--- config.mk ---
export PLATFORM = asap7
export DESIGN_NAME = cacheline_adapter_flat
export DESIGN_NICKNAME = d
export VERILOG_FILES = /design/src/rtl/cacheline_adapter_if.sv /design/src/rtl/cacheline_adapter.sv /design/src/flat_wrapper.sv
export SDC_FILE = /design/constraint.sdc
export NUM_CORES = 1
export LEC_CHECK = 0
export BUFFER_PORTS_ARGS = -buffer_cell BUFx4_ASAP7_75t_R
export CORE_ASPECT_RATIO = 1.5
export CORE_UTILIZATION = 50
export CORNER = TC
export CTS_BUF_LIST = BUFx8_ASAP7_75t_R
export CTS_CLUSTER_SIZE = 40
export DETAILED_ROUTE_END_ITERATION = 10
export PLACE_DENSITY_LB_ADDON = 0.08
export SKIP_LAST_GASP = 1
export SLEW_MARGIN = 10
export SYNTH_ARGS = -nofsm -noshare
export SYNTH_HDL_FRONTEND = slang
export SYNTH_SLANG_ARGS = --single-unit
--- constraint.sdc ---
# times in ps, capacitances in fF
create_clock -name clk -period 273 [get_ports clk]
set_input_delay 13.65 -clock clk [delete_from_list [all_inputs] [get_ports clk]]
set_output_delay 13.65 -clock clk [all_outputs]
set_load 1 [all_outputs]
--- src/rtl/cacheline_adapter_if.sv ---
// cacheline_adapter_if: arbiter-side line port and memory-side burst port of the cacheline adapter.
interface cacheline_adapter_if #(parameter int CACHELINE_SIZE = 256, parameter int BURST_WIDTH = 64);
   logic                      adapter_read;
   logic                      adapter_write;
   logic [31:0]               adapter_address;
   logic [CACHELINE_SIZE-1:0] adapter_wdata;
   logic                      adapter_resp;
   logic [CACHELINE_SIZE-1:0] adapter_rdata;
   logic                      pmem_read;
   logic                      pmem_write;
   logic [31:0]               pmem_address;
   logic [BURST_WIDTH-1:0]    pmem_wdata;
   logic [BURST_WIDTH-1:0]    pmem_rdata;
   logic                      pmem_resp;
   modport master (
      input  adapter_read, adapter_write, adapter_address, adapter_wdata, pmem_rdata, pmem_resp,
      output adapter_resp, adapter_rdata, pmem_read, pmem_write, pmem_address, pmem_wdata
   );
   modport slave (
      output adapter_read, adapter_write, adapter_address, adapter_wdata, pmem_rdata, pmem_resp,
      input  adapter_resp, adapter_rdata, pmem_read, pmem_write, pmem_address, pmem_wdata
   );
endinterface

--- src/rtl/cacheline_adapter.sv ---
// cacheline_adapter: turns whole-line arbiter reads/writes into fixed-length beat bursts on physical memory.
module cacheline_adapter #(parameter int CACHELINE_SIZE = 256, parameter int BURST_WIDTH = 64) (
   input logic                clk,
   input logic                rst,
   cacheline_adapter_if.master bus
);
   localparam int BEATS = CACHELINE_SIZE / BURST_WIDTH;
   localparam int CW = $clog2(BEATS);
   typedef enum logic [1:0] {IDLE, READ, WRITE, DONE} state_t;
   state_t                    r_state, w_next;
   logic [CW-1:0]             r_cnt;
   logic [31:0]               r_addr, w_aligned;
   logic [CACHELINE_SIZE-1:0] r_buf;
   logic                      w_last;
   assign w_aligned = bus.adapter_address & ~32'(CACHELINE_SIZE / 8 - 1);
   assign w_last = r_cnt == CW'(BEATS - 1);
   always_ff @(posedge clk) begin
      if (rst) begin
         r_state <= IDLE;
         r_cnt   <= '0;
         r_addr  <= '0;
         r_buf   <= '0;
      end else begin
         r_state <= w_next;
         case (r_state)
            IDLE: begin
               if (bus.adapter_write) begin
                  r_buf  <= bus.adapter_wdata;
                  r_addr <= w_aligned;
                  r_cnt  <= '0;
               end else if (bus.adapter_read) begin
                  r_addr <= w_aligned;
                  r_cnt  <= '0;
               end
            end
            READ: begin
               if (bus.pmem_resp) begin
                  r_buf[r_cnt*BURST_WIDTH +: BURST_WIDTH] <= bus.pmem_rdata;
                  r_cnt <= r_cnt + 1'b1;
               end
            end
            WRITE: begin
               if (bus.pmem_resp) r_cnt <= r_cnt + 1'b1;
            end
            default: ;
         endcase
      end
   end
   always_comb begin
      w_next = r_state;
      case (r_state)
         IDLE:        w_next = bus.adapter_write ? WRITE : bus.adapter_read ? READ : IDLE;
         READ, WRITE: w_next = (bus.pmem_resp && w_last) ? DONE : r_state;
         default:     w_next = IDLE;
      endcase
   end
   // Memory-side outputs depend only on state and registers, never on adapter inputs.
   assign bus.pmem_read     = r_state == READ;
   assign bus.pmem_write    = r_state == WRITE;
   assign bus.pmem_address  = (r_state == READ || r_state == WRITE) ? r_addr : 32'h0;
   assign bus.pmem_wdata    = r_buf[r_cnt*BURST_WIDTH +: BURST_WIDTH];
   assign bus.adapter_resp  = r_state == DONE;
   assign bus.adapter_rdata = r_buf;
endmodule
--- src/flat_wrapper.sv ---
// flat-port wrapper written by rule: the top's interface ports become plain ports
module cacheline_adapter_flat 
#(parameter int CACHELINE_SIZE = 256, parameter int BURST_WIDTH = 64)
  (clk, rst, bus_adapter_read, bus_adapter_write, bus_adapter_address, bus_adapter_wdata, bus_pmem_rdata, bus_pmem_resp, bus_adapter_resp, bus_adapter_rdata, bus_pmem_read, bus_pmem_write, bus_pmem_address, bus_pmem_wdata);
  cacheline_adapter_if #(.CACHELINE_SIZE(CACHELINE_SIZE), .BURST_WIDTH(BURST_WIDTH)) bus_i ();
  input logic clk;
  input logic rst;
  input wire logic [$bits(bus_i.adapter_read)-1:0] bus_adapter_read;
  input wire logic [$bits(bus_i.adapter_write)-1:0] bus_adapter_write;
  input wire logic [$bits(bus_i.adapter_address)-1:0] bus_adapter_address;
  input wire logic [$bits(bus_i.adapter_wdata)-1:0] bus_adapter_wdata;
  input wire logic [$bits(bus_i.pmem_rdata)-1:0] bus_pmem_rdata;
  input wire logic [$bits(bus_i.pmem_resp)-1:0] bus_pmem_resp;
  output wire logic [$bits(bus_i.adapter_resp)-1:0] bus_adapter_resp;
  output wire logic [$bits(bus_i.adapter_rdata)-1:0] bus_adapter_rdata;
  output wire logic [$bits(bus_i.pmem_read)-1:0] bus_pmem_read;
  output wire logic [$bits(bus_i.pmem_write)-1:0] bus_pmem_write;
  output wire logic [$bits(bus_i.pmem_address)-1:0] bus_pmem_address;
  output wire logic [$bits(bus_i.pmem_wdata)-1:0] bus_pmem_wdata;
  assign bus_i.adapter_read = bus_adapter_read;
  assign bus_i.adapter_write = bus_adapter_write;
  assign bus_i.adapter_address = bus_adapter_address;
  assign bus_i.adapter_wdata = bus_adapter_wdata;
  assign bus_i.pmem_rdata = bus_pmem_rdata;
  assign bus_i.pmem_resp = bus_pmem_resp;
  assign bus_adapter_resp = bus_i.adapter_resp;
  assign bus_adapter_rdata = bus_i.adapter_rdata;
  assign bus_pmem_read = bus_i.pmem_read;
  assign bus_pmem_write = bus_i.pmem_write;
  assign bus_pmem_address = bus_i.pmem_address;
  assign bus_pmem_wdata = bus_i.pmem_wdata;
  cacheline_adapter #(.CACHELINE_SIZE(CACHELINE_SIZE), .BURST_WIDTH(BURST_WIDTH)) u_core (.clk(clk), .rst(rst), .bus(bus_i));
endmodule
==> impl_metrics.json, run 1 <==
{
  "cp_top_family": "buffers and inverters",
  "startpoint": "u_core.r_cnt[0]$_SDFFE_PP0P_",
  "synthTopCellsByArea": "DFFHQNx1 32%, AOI211x1 13%, AOI22x1 11%",
  "row_count": 102,
  "ys_ff_latch": 287,
  "cp_max_fo": 47,
  "hold_path_class": "input pin to register",
  "power_frac_clock_pct": 24.0,
  "worst_slew_pin_slew_ps": 203,
  "overflow": 0,
  "arrival_ps": 417,
  "yosys.area.top_type": "DFFHQNx1",
  "ant_nets": 0,
  "drtIter0Drc": 635,
  "synth_top_cell_area_share_pct": 32.4,
  "slew_viol_final": 0,
  "power.internal_uw": 2870,
  "grt_setup_unrepaired": "true",
  "pwr-share-seq_pct": 36.5,
  "syn_to_final_growth_pct": 62.6,
  "period_share_pct": 128,
  "grt_pass1_vias": 26300,
  "yosysMostFrequentCell": "DFFHQNx1",
  "grt_max_degree": 99,
  "cts_tree": "done",
  "pre_cts_slack_ps": -2.18,
  "clock_skew_ps": 4.56,
  "die-area_sq_um": 614,
  "yosys_warnings": 1,
  "clock.fmax_mhz": 2870,
  "ys.flop_type": "DFFHQNx1",
  "power_density_nw_per_um2": 9900,
  "cts_sinks": 287,
  "critPathCapture": "u_core.bus.adapter_rdata[219]$_SDFFE_PP0P_",
  "io_pins": 712,
  "track_usage_pct": 21.0,
  "synthArstFlopShare_pct": 0,
  "cp-end-kind": "register",
  "status": "finished, violations left",
  "gp_congestion": 0.615,
  "worstPathRequired_ps": 341,
  "wirelength_um": 11700,
  "drc_errors": 0,
  "slowest_delay_ps": 78,
  "hpwl_um": 6800,
  "wl_per_cell_um": 3.23,
  "fin_nets": 3765,
  "post_synth_num_cell_types": 30,
  "whs_ps": 1.17,
  "viasPerCell": 8.03,
  "critPathLaunchType": "register",
  "syn-cell-area_sq_um": 258,
  "violations": "negative setup slack",
  "m4_length_um": 2080,
  "rr_worst_depth": 8,
  "seq_area_frac_synth_pct": 32.4,
  "die_y_um": 29.8,
  "criticalPathCategory": "register to register",
  "setup_viol": 378,
  "cp.depth": 8,
  "min_from": "bus_adapter_wdata[44]",
  "leakagePower_uw": 0.441,
  "placed_area_sq_um": 330,
  "diodes": 0,
  "switching_share_pct": 31.0,
  "start_util_pct": 50.7,
  "port_buffers": 701,
  "final_cell_area_sq_um": 420,
  "path_cells": "BUFx6f > BUFx3 > BUFx4f > NOR2x1 > AO31x2 > BUFx10 > AO21x1 > OA211x2",
  "finalHoldViolCount": 0,
  "htreeDepth": 2,
  "drt_pre_antenna_iters": 4,
  "wirelength_m2_um": 3250,
  "critPathSlowestCell": "DFFHQNx3",
  "path_buf_inv": 4,
  "ff2ff_setup_slack_ps": -76,
  "fin_util_pct": 82.4,
  "slew_headroom_pct": 36.5,
  "syn_area_per_cell_sq_um": 0.130,
  "dr_total_vias": 29200,
  "layout-drive-gt1-share_pct": 55.3,
  "rr_startpoint": "u_core.r_cnt[0]$_SDFFE_PP0P_",
  "p_switching_uw": 1290,
  "combPwrFrac_pct": 39.5,
  "clk_pin_slew_ps": 16,
  "min_period_ps": 349,
  "dieWidth_um": 20.6,
  "cts_root_buf": "BUFx8",
  "cts_max_path_buffers": 3,
  "netlist_top_cells_count": "287 x DFFHQNx1, 262 x INVx1, 193 x AND3x1, 193 x AO21x1",
  "rr_endpoint": "u_core.bus.adapter_rdata[219]$_SDFFE_PP0P_",
  "grt_first_pass_wirelength_um": 16000,
  "irDropWorstVdd_mv": 5.67,
  "m3_length_um": 5720,
  "synthCells": 1993,
  "drv_cap": 0,
  "core-area_sq_um": 510,
  "timing.final.ws_setup_ps": -75.7,
  "insertion_delay_ps": 82,
  "cts_buffers": 35
}
## stage by stage
step	total power (uW)	TNS [ps]	cells
6_report	4160	-19571	3631
4_1_cts	4030	-11382	3504
5_1_grt	4230	-21321	3631
2_1_floorplan	2260	0	1997
3_3_place_gp	2790	-4.35	2771
3_5_place_dp	2800	-2.42	2771
## power groups by stage
| stage | sequential (uW) | combinational (uW) | clock, uW |
|---|---|---|---|
| 5_1_grt | 1520 | 1690 | 1020 |
| 6_report | 1520 | 1650 | 999 |
| 2_1_floorplan | 1530 | 733 | 0 |
| 4_1_cts | 1510 | 1540 | 986 |
| 3_5_place_dp | 1540 | 1260 | 0 |
| 3_3_place_gp | 1540 | 1250 | 0 |
## cell usage in the layout, fill, tap and decap left out, drive strengths merged, types with 64 or more instances in the layout
cell type  Yosys  routed
AO22          64      64
AOI211       192     192
NOR2          96      96
AND3         193     193
OA211        155     155
DFFHQN       287     287
INV          264     278
AOI22        192     192
BUF          232    1648
NAND2         95      95
AO21         193     193
## state kept, by name, indices dropped and copies added (netlist names)
name and count:
u_core.bus.adapter_rdata 256, u_core.r_addr 27, u_core.r_cnt 2, u_core.r_state 2
## final cells by class
type | instances | area (sq um)
fill | 2001 | 89.8
tap | 204 | 5.95
inverter | 264 | 11.7
tie | 5 | 0.219
multi-input combinational | 1209 | 145
timing repair buffer | 1606 | 165
clock buffer | 42 | 7.35
sequential | 287 | 83.7
clock inverter | 14 | 0.642
## tightest hold or removal path, stage by stage
cell,delay (ps)
BUFx2,15
BUFx4,24
BUFx2,19
AOI22x1,9
AOI211x1,16
## metal layers
metal | track usage [%] | part of all wire (%)
M5 | 6.98 | 5.9
M4 | 9.52 | 18
M3 | 44.1 | 49
M6 | 0 | 0
M2 | 42.1 | 28
M7 | 0 | 0
## worst min-delay path by stage
stage,end,slack (ps),depth (start not counted)
after global placement,u_core.bus.adapter_rdata[137]$_SDFFE_PP0P_,53,3
after detailed placement,u_core.bus.adapter_rdata[188]$_SDFFE_PP0P_,53,3
after global routing,u_core.bus.adapter_rdata[140]$_SDFFE_PP0P_,0.1,5
final,u_core.bus.adapter_rdata[44]$_SDFFE_PP0P_,1,5
after floorplan,u_core.bus.adapter_rdata[100]$_SDFFE_PP0P_,27,2
after CTS,u_core.bus.adapter_rdata[24]$_SDFFE_PP0P_,-30,3
## kinds of logic (layout without fill, tap and decap cells)
group	count (synthesis)	in the layout	synth area share [%]
AO/OA/AOI/OAI	806	806	41.1
buffers and inverters	496	1926	12.7
AND/OR/NAND/NOR	401	401	13.7
flip-flops	287	287	32.4
XOR/XNOR	2	2	0.124
other	1	5	0.0169
## timing repair
item / in CTS / in global routing
hold buffers: 585 / 82
resized for setup: 283 / 119
endpoints found under the setup margin: 135 / 378
gates cloned: 48 / 23
pin swaps: 32 / 27
hold endpoints to repair: 287 / 163
setup buffers: 44 / 26
(Power assumes the default switching activity.)
==> run 2, diff against run 1 <==
Settings changed: PLACE_DENSITY set to 0.8, PLACE_DENSITY_LB_ADDON 0.08 to not set.
==> run 2 against run 1 <==
Compared with the run above:
- the run still ends with negative setup slack unresolved
- wire length decreased by 0.38%
- critical path type is now register to output pin
- fmax fell by 1.7%
- count of clock-buffer cells in the layout is 3 higher
- clock power grew 5%
- sequential power hardly changed
- power shrank 1.2%
==> impl_metrics.json, run 2 (synthesized netlist as in run 1, its figures left out) <==
{
  "finalHoldViolCount": 0,
  "drt_pre_antenna_iters": 4,
  "dieWidth_um": 20.6,
  "drv_cap": 0,
  "overflow": 0,
  "port_buffers": 701,
  "dr_total_vias": 29300,
  "cp_max_fo": 40,
  "critPathLaunchType": "register",
  "io_pins": 712,
  "hold_path_class": "input pin to register",
  "placed_area_sq_um": 329,
  "final_common_cell": "BUFx4",
  "switching_share_pct": 31.1,
  "finalNonFillerCells": 3587,
  "multi_input_area_sq_um": 144,
  "cts_root_buf": "BUFx8",
  "leakagePower_uw": 0.401,
  "min_period_ps": 355,
  "viasPerCell": 8.16,
  "arrival_ps": 341,
  "row_count": 102,
  "combPwrFrac_pct": 37.7,
  "pwr-share-seq_pct": 36.9,
  "grt_pass1_vias": 25700,
  "core-area_sq_um": 510,
  "irDropWorstVdd_mv": 5.28,
  "grt_setup_unrepaired": "true",
  "htreeDepth": 2,
  "cts_buffers": 34,
  "fin_total_pwr_uw": 4110,
  "timing.final.ws_setup_ps": -81.8,
  "drc_errors": 0,
  "syn_to_final_growth_pct": 56.3,
  "power.internal_uw": 2830,
  "hpwl_um": 6940,
  "wl_per_cell_um": 3.26,
  "most-common-layout-cells": "677 x BUFx4, 670 x BUFx2, 284 x DFFHQNx1",
  "p_switching_uw": 1280,
  "gp_congestion": 0.625,
  "grt_first_pass_wirelength_um": 15500,
  "clock_skew_ps": 6.22,
  "power_density_nw_per_um2": 10200,
  "clk_pin_slew_ps": 17,
  "seq_area_sq_um": 83.7,
  "cts_sinks": 287,
  "violations": "negative setup slack",
  "worst_slew_pin_slew_ps": 243,
  "period_share_pct": 130,
  "drtIter0Drc": 633,
  "grt_max_degree": 117,
  "nFillCells": 1772,
  "wirelength_um": 11700,
  "insertion_delay_ps": 83,
  "cts_max_path_buffers": 3,
  "status": "finished, violations left",
  "slew_viol_final": 0,
  "die-area_sq_um": 614,
  "cts_tree": "done",
  "track_usage_pct": 20.1,
  "die_y_um": 29.8,
  "ant_nets": 0,
  "fin_nets": 3717,
  "start_util_pct": 50.7,
  "slew_headroom_pct": 24.1,
  "final_cell_area_sq_um": 404,
  "worstPathRequired_ps": 259,
  "largest_register_ffs": 256,
  "setup_viol": 352,
  "criticalPathCategory": "register to output pin",
  "clock.fmax_mhz": 2820,
  "power_frac_clock_pct": 25.4,
  "cp-end-kind": "output pin",
  "post-place-cells": 2778,
  "diodes": 0,
  "layout-drive-gt1-share_pct": 53.8
}
run 2: layout make-up:
class                      count  share of cell area, %
tie                            5                 0.0542
multi-input combinational   1210                   35.6
tap                          204                   1.47
clock buffer                  45                   1.95
inverter                     264                   2.90
clock inverter                14                  0.170
sequential                   287                   20.7
timing repair buffer        1558                   37.1
run 2: through the flow:
step | hold WS [ps] | worst slack, ps | setup TNS, ps | utilization, %
after floorplan | 26.7 | 28.8 | 0 | -
after global placement | 52.8 | 0.218 | 0 | 64.5
after detailed placement | 53.2 | -2.98 | -44.4 | 64.5
after CTS | -30.5 | -67.1 | -6724 | 75.6
after global routing | -0.204 | -82.7 | -16424 | 79.2
final | 1.10 | -81.8 | -14872 | 79.2
run 2: critical path, stage by stage (launching register included):
cell	delay [ps]
DFFHQNx3	77
BUFx12f	28
BUFx16f	27
NAND2x1	17
OA211x2	39
AO21x1	23
BUFx4	27
run 2: final timing paths:
kind	cells past startpoint	slack [ps]	to	start
setup / recovery	6	-82	bus_pmem_wdata[49]	u_core.r_cnt[0]$_SDFFE_PP0P_
hold / removal	5	1	u_core.bus.adapter_rdata[138]$_SDFFE_PP0P_	bus_adapter_wdata[138]
setup reg to reg	7	-54	u_core.bus.adapter_rdata[30]$_SDFFE_PP0P_	u_core.r_cnt[0]$_SDFFE_PP0P_
hold reg to reg	2	75	u_core.bus.adapter_rdata[6]$_SDFFE_PP0P_	u_core.bus.adapter_rdata[6]$_SDFFE_PP0P_
run 2: power by group through the flow:
stage                     clock, uW  combinational, uW  sequential [uW]
final                          1050               1550             1520
after global routing           1070               1590             1520
after CTS                      1030               1440             1510
after detailed placement          0               1250             1550
after global placement            0               1240             1540
after floorplan                   0                733             1530
run 2: timing repair:
action | CTS | global route
pin swaps | 3 | 16
resized for setup | 101 | 142
cloned | 7 | 31
setup buffers | 19 | 31
hold buffers | 573 | 96
endpoints found under the hold margin | 287 | 174
setup endpoints to repair | 212 | 357
run 2: routing by layer:
layer	wire [um]	track usage, %	vias up
M5	750	6.83	6
M2	3020	39.5	15100
M3	5790	42.3	3669
M1	-	-	9868
M7	6	0.0999	-
M4	2130	8.97	626
M6	10	0.201	10
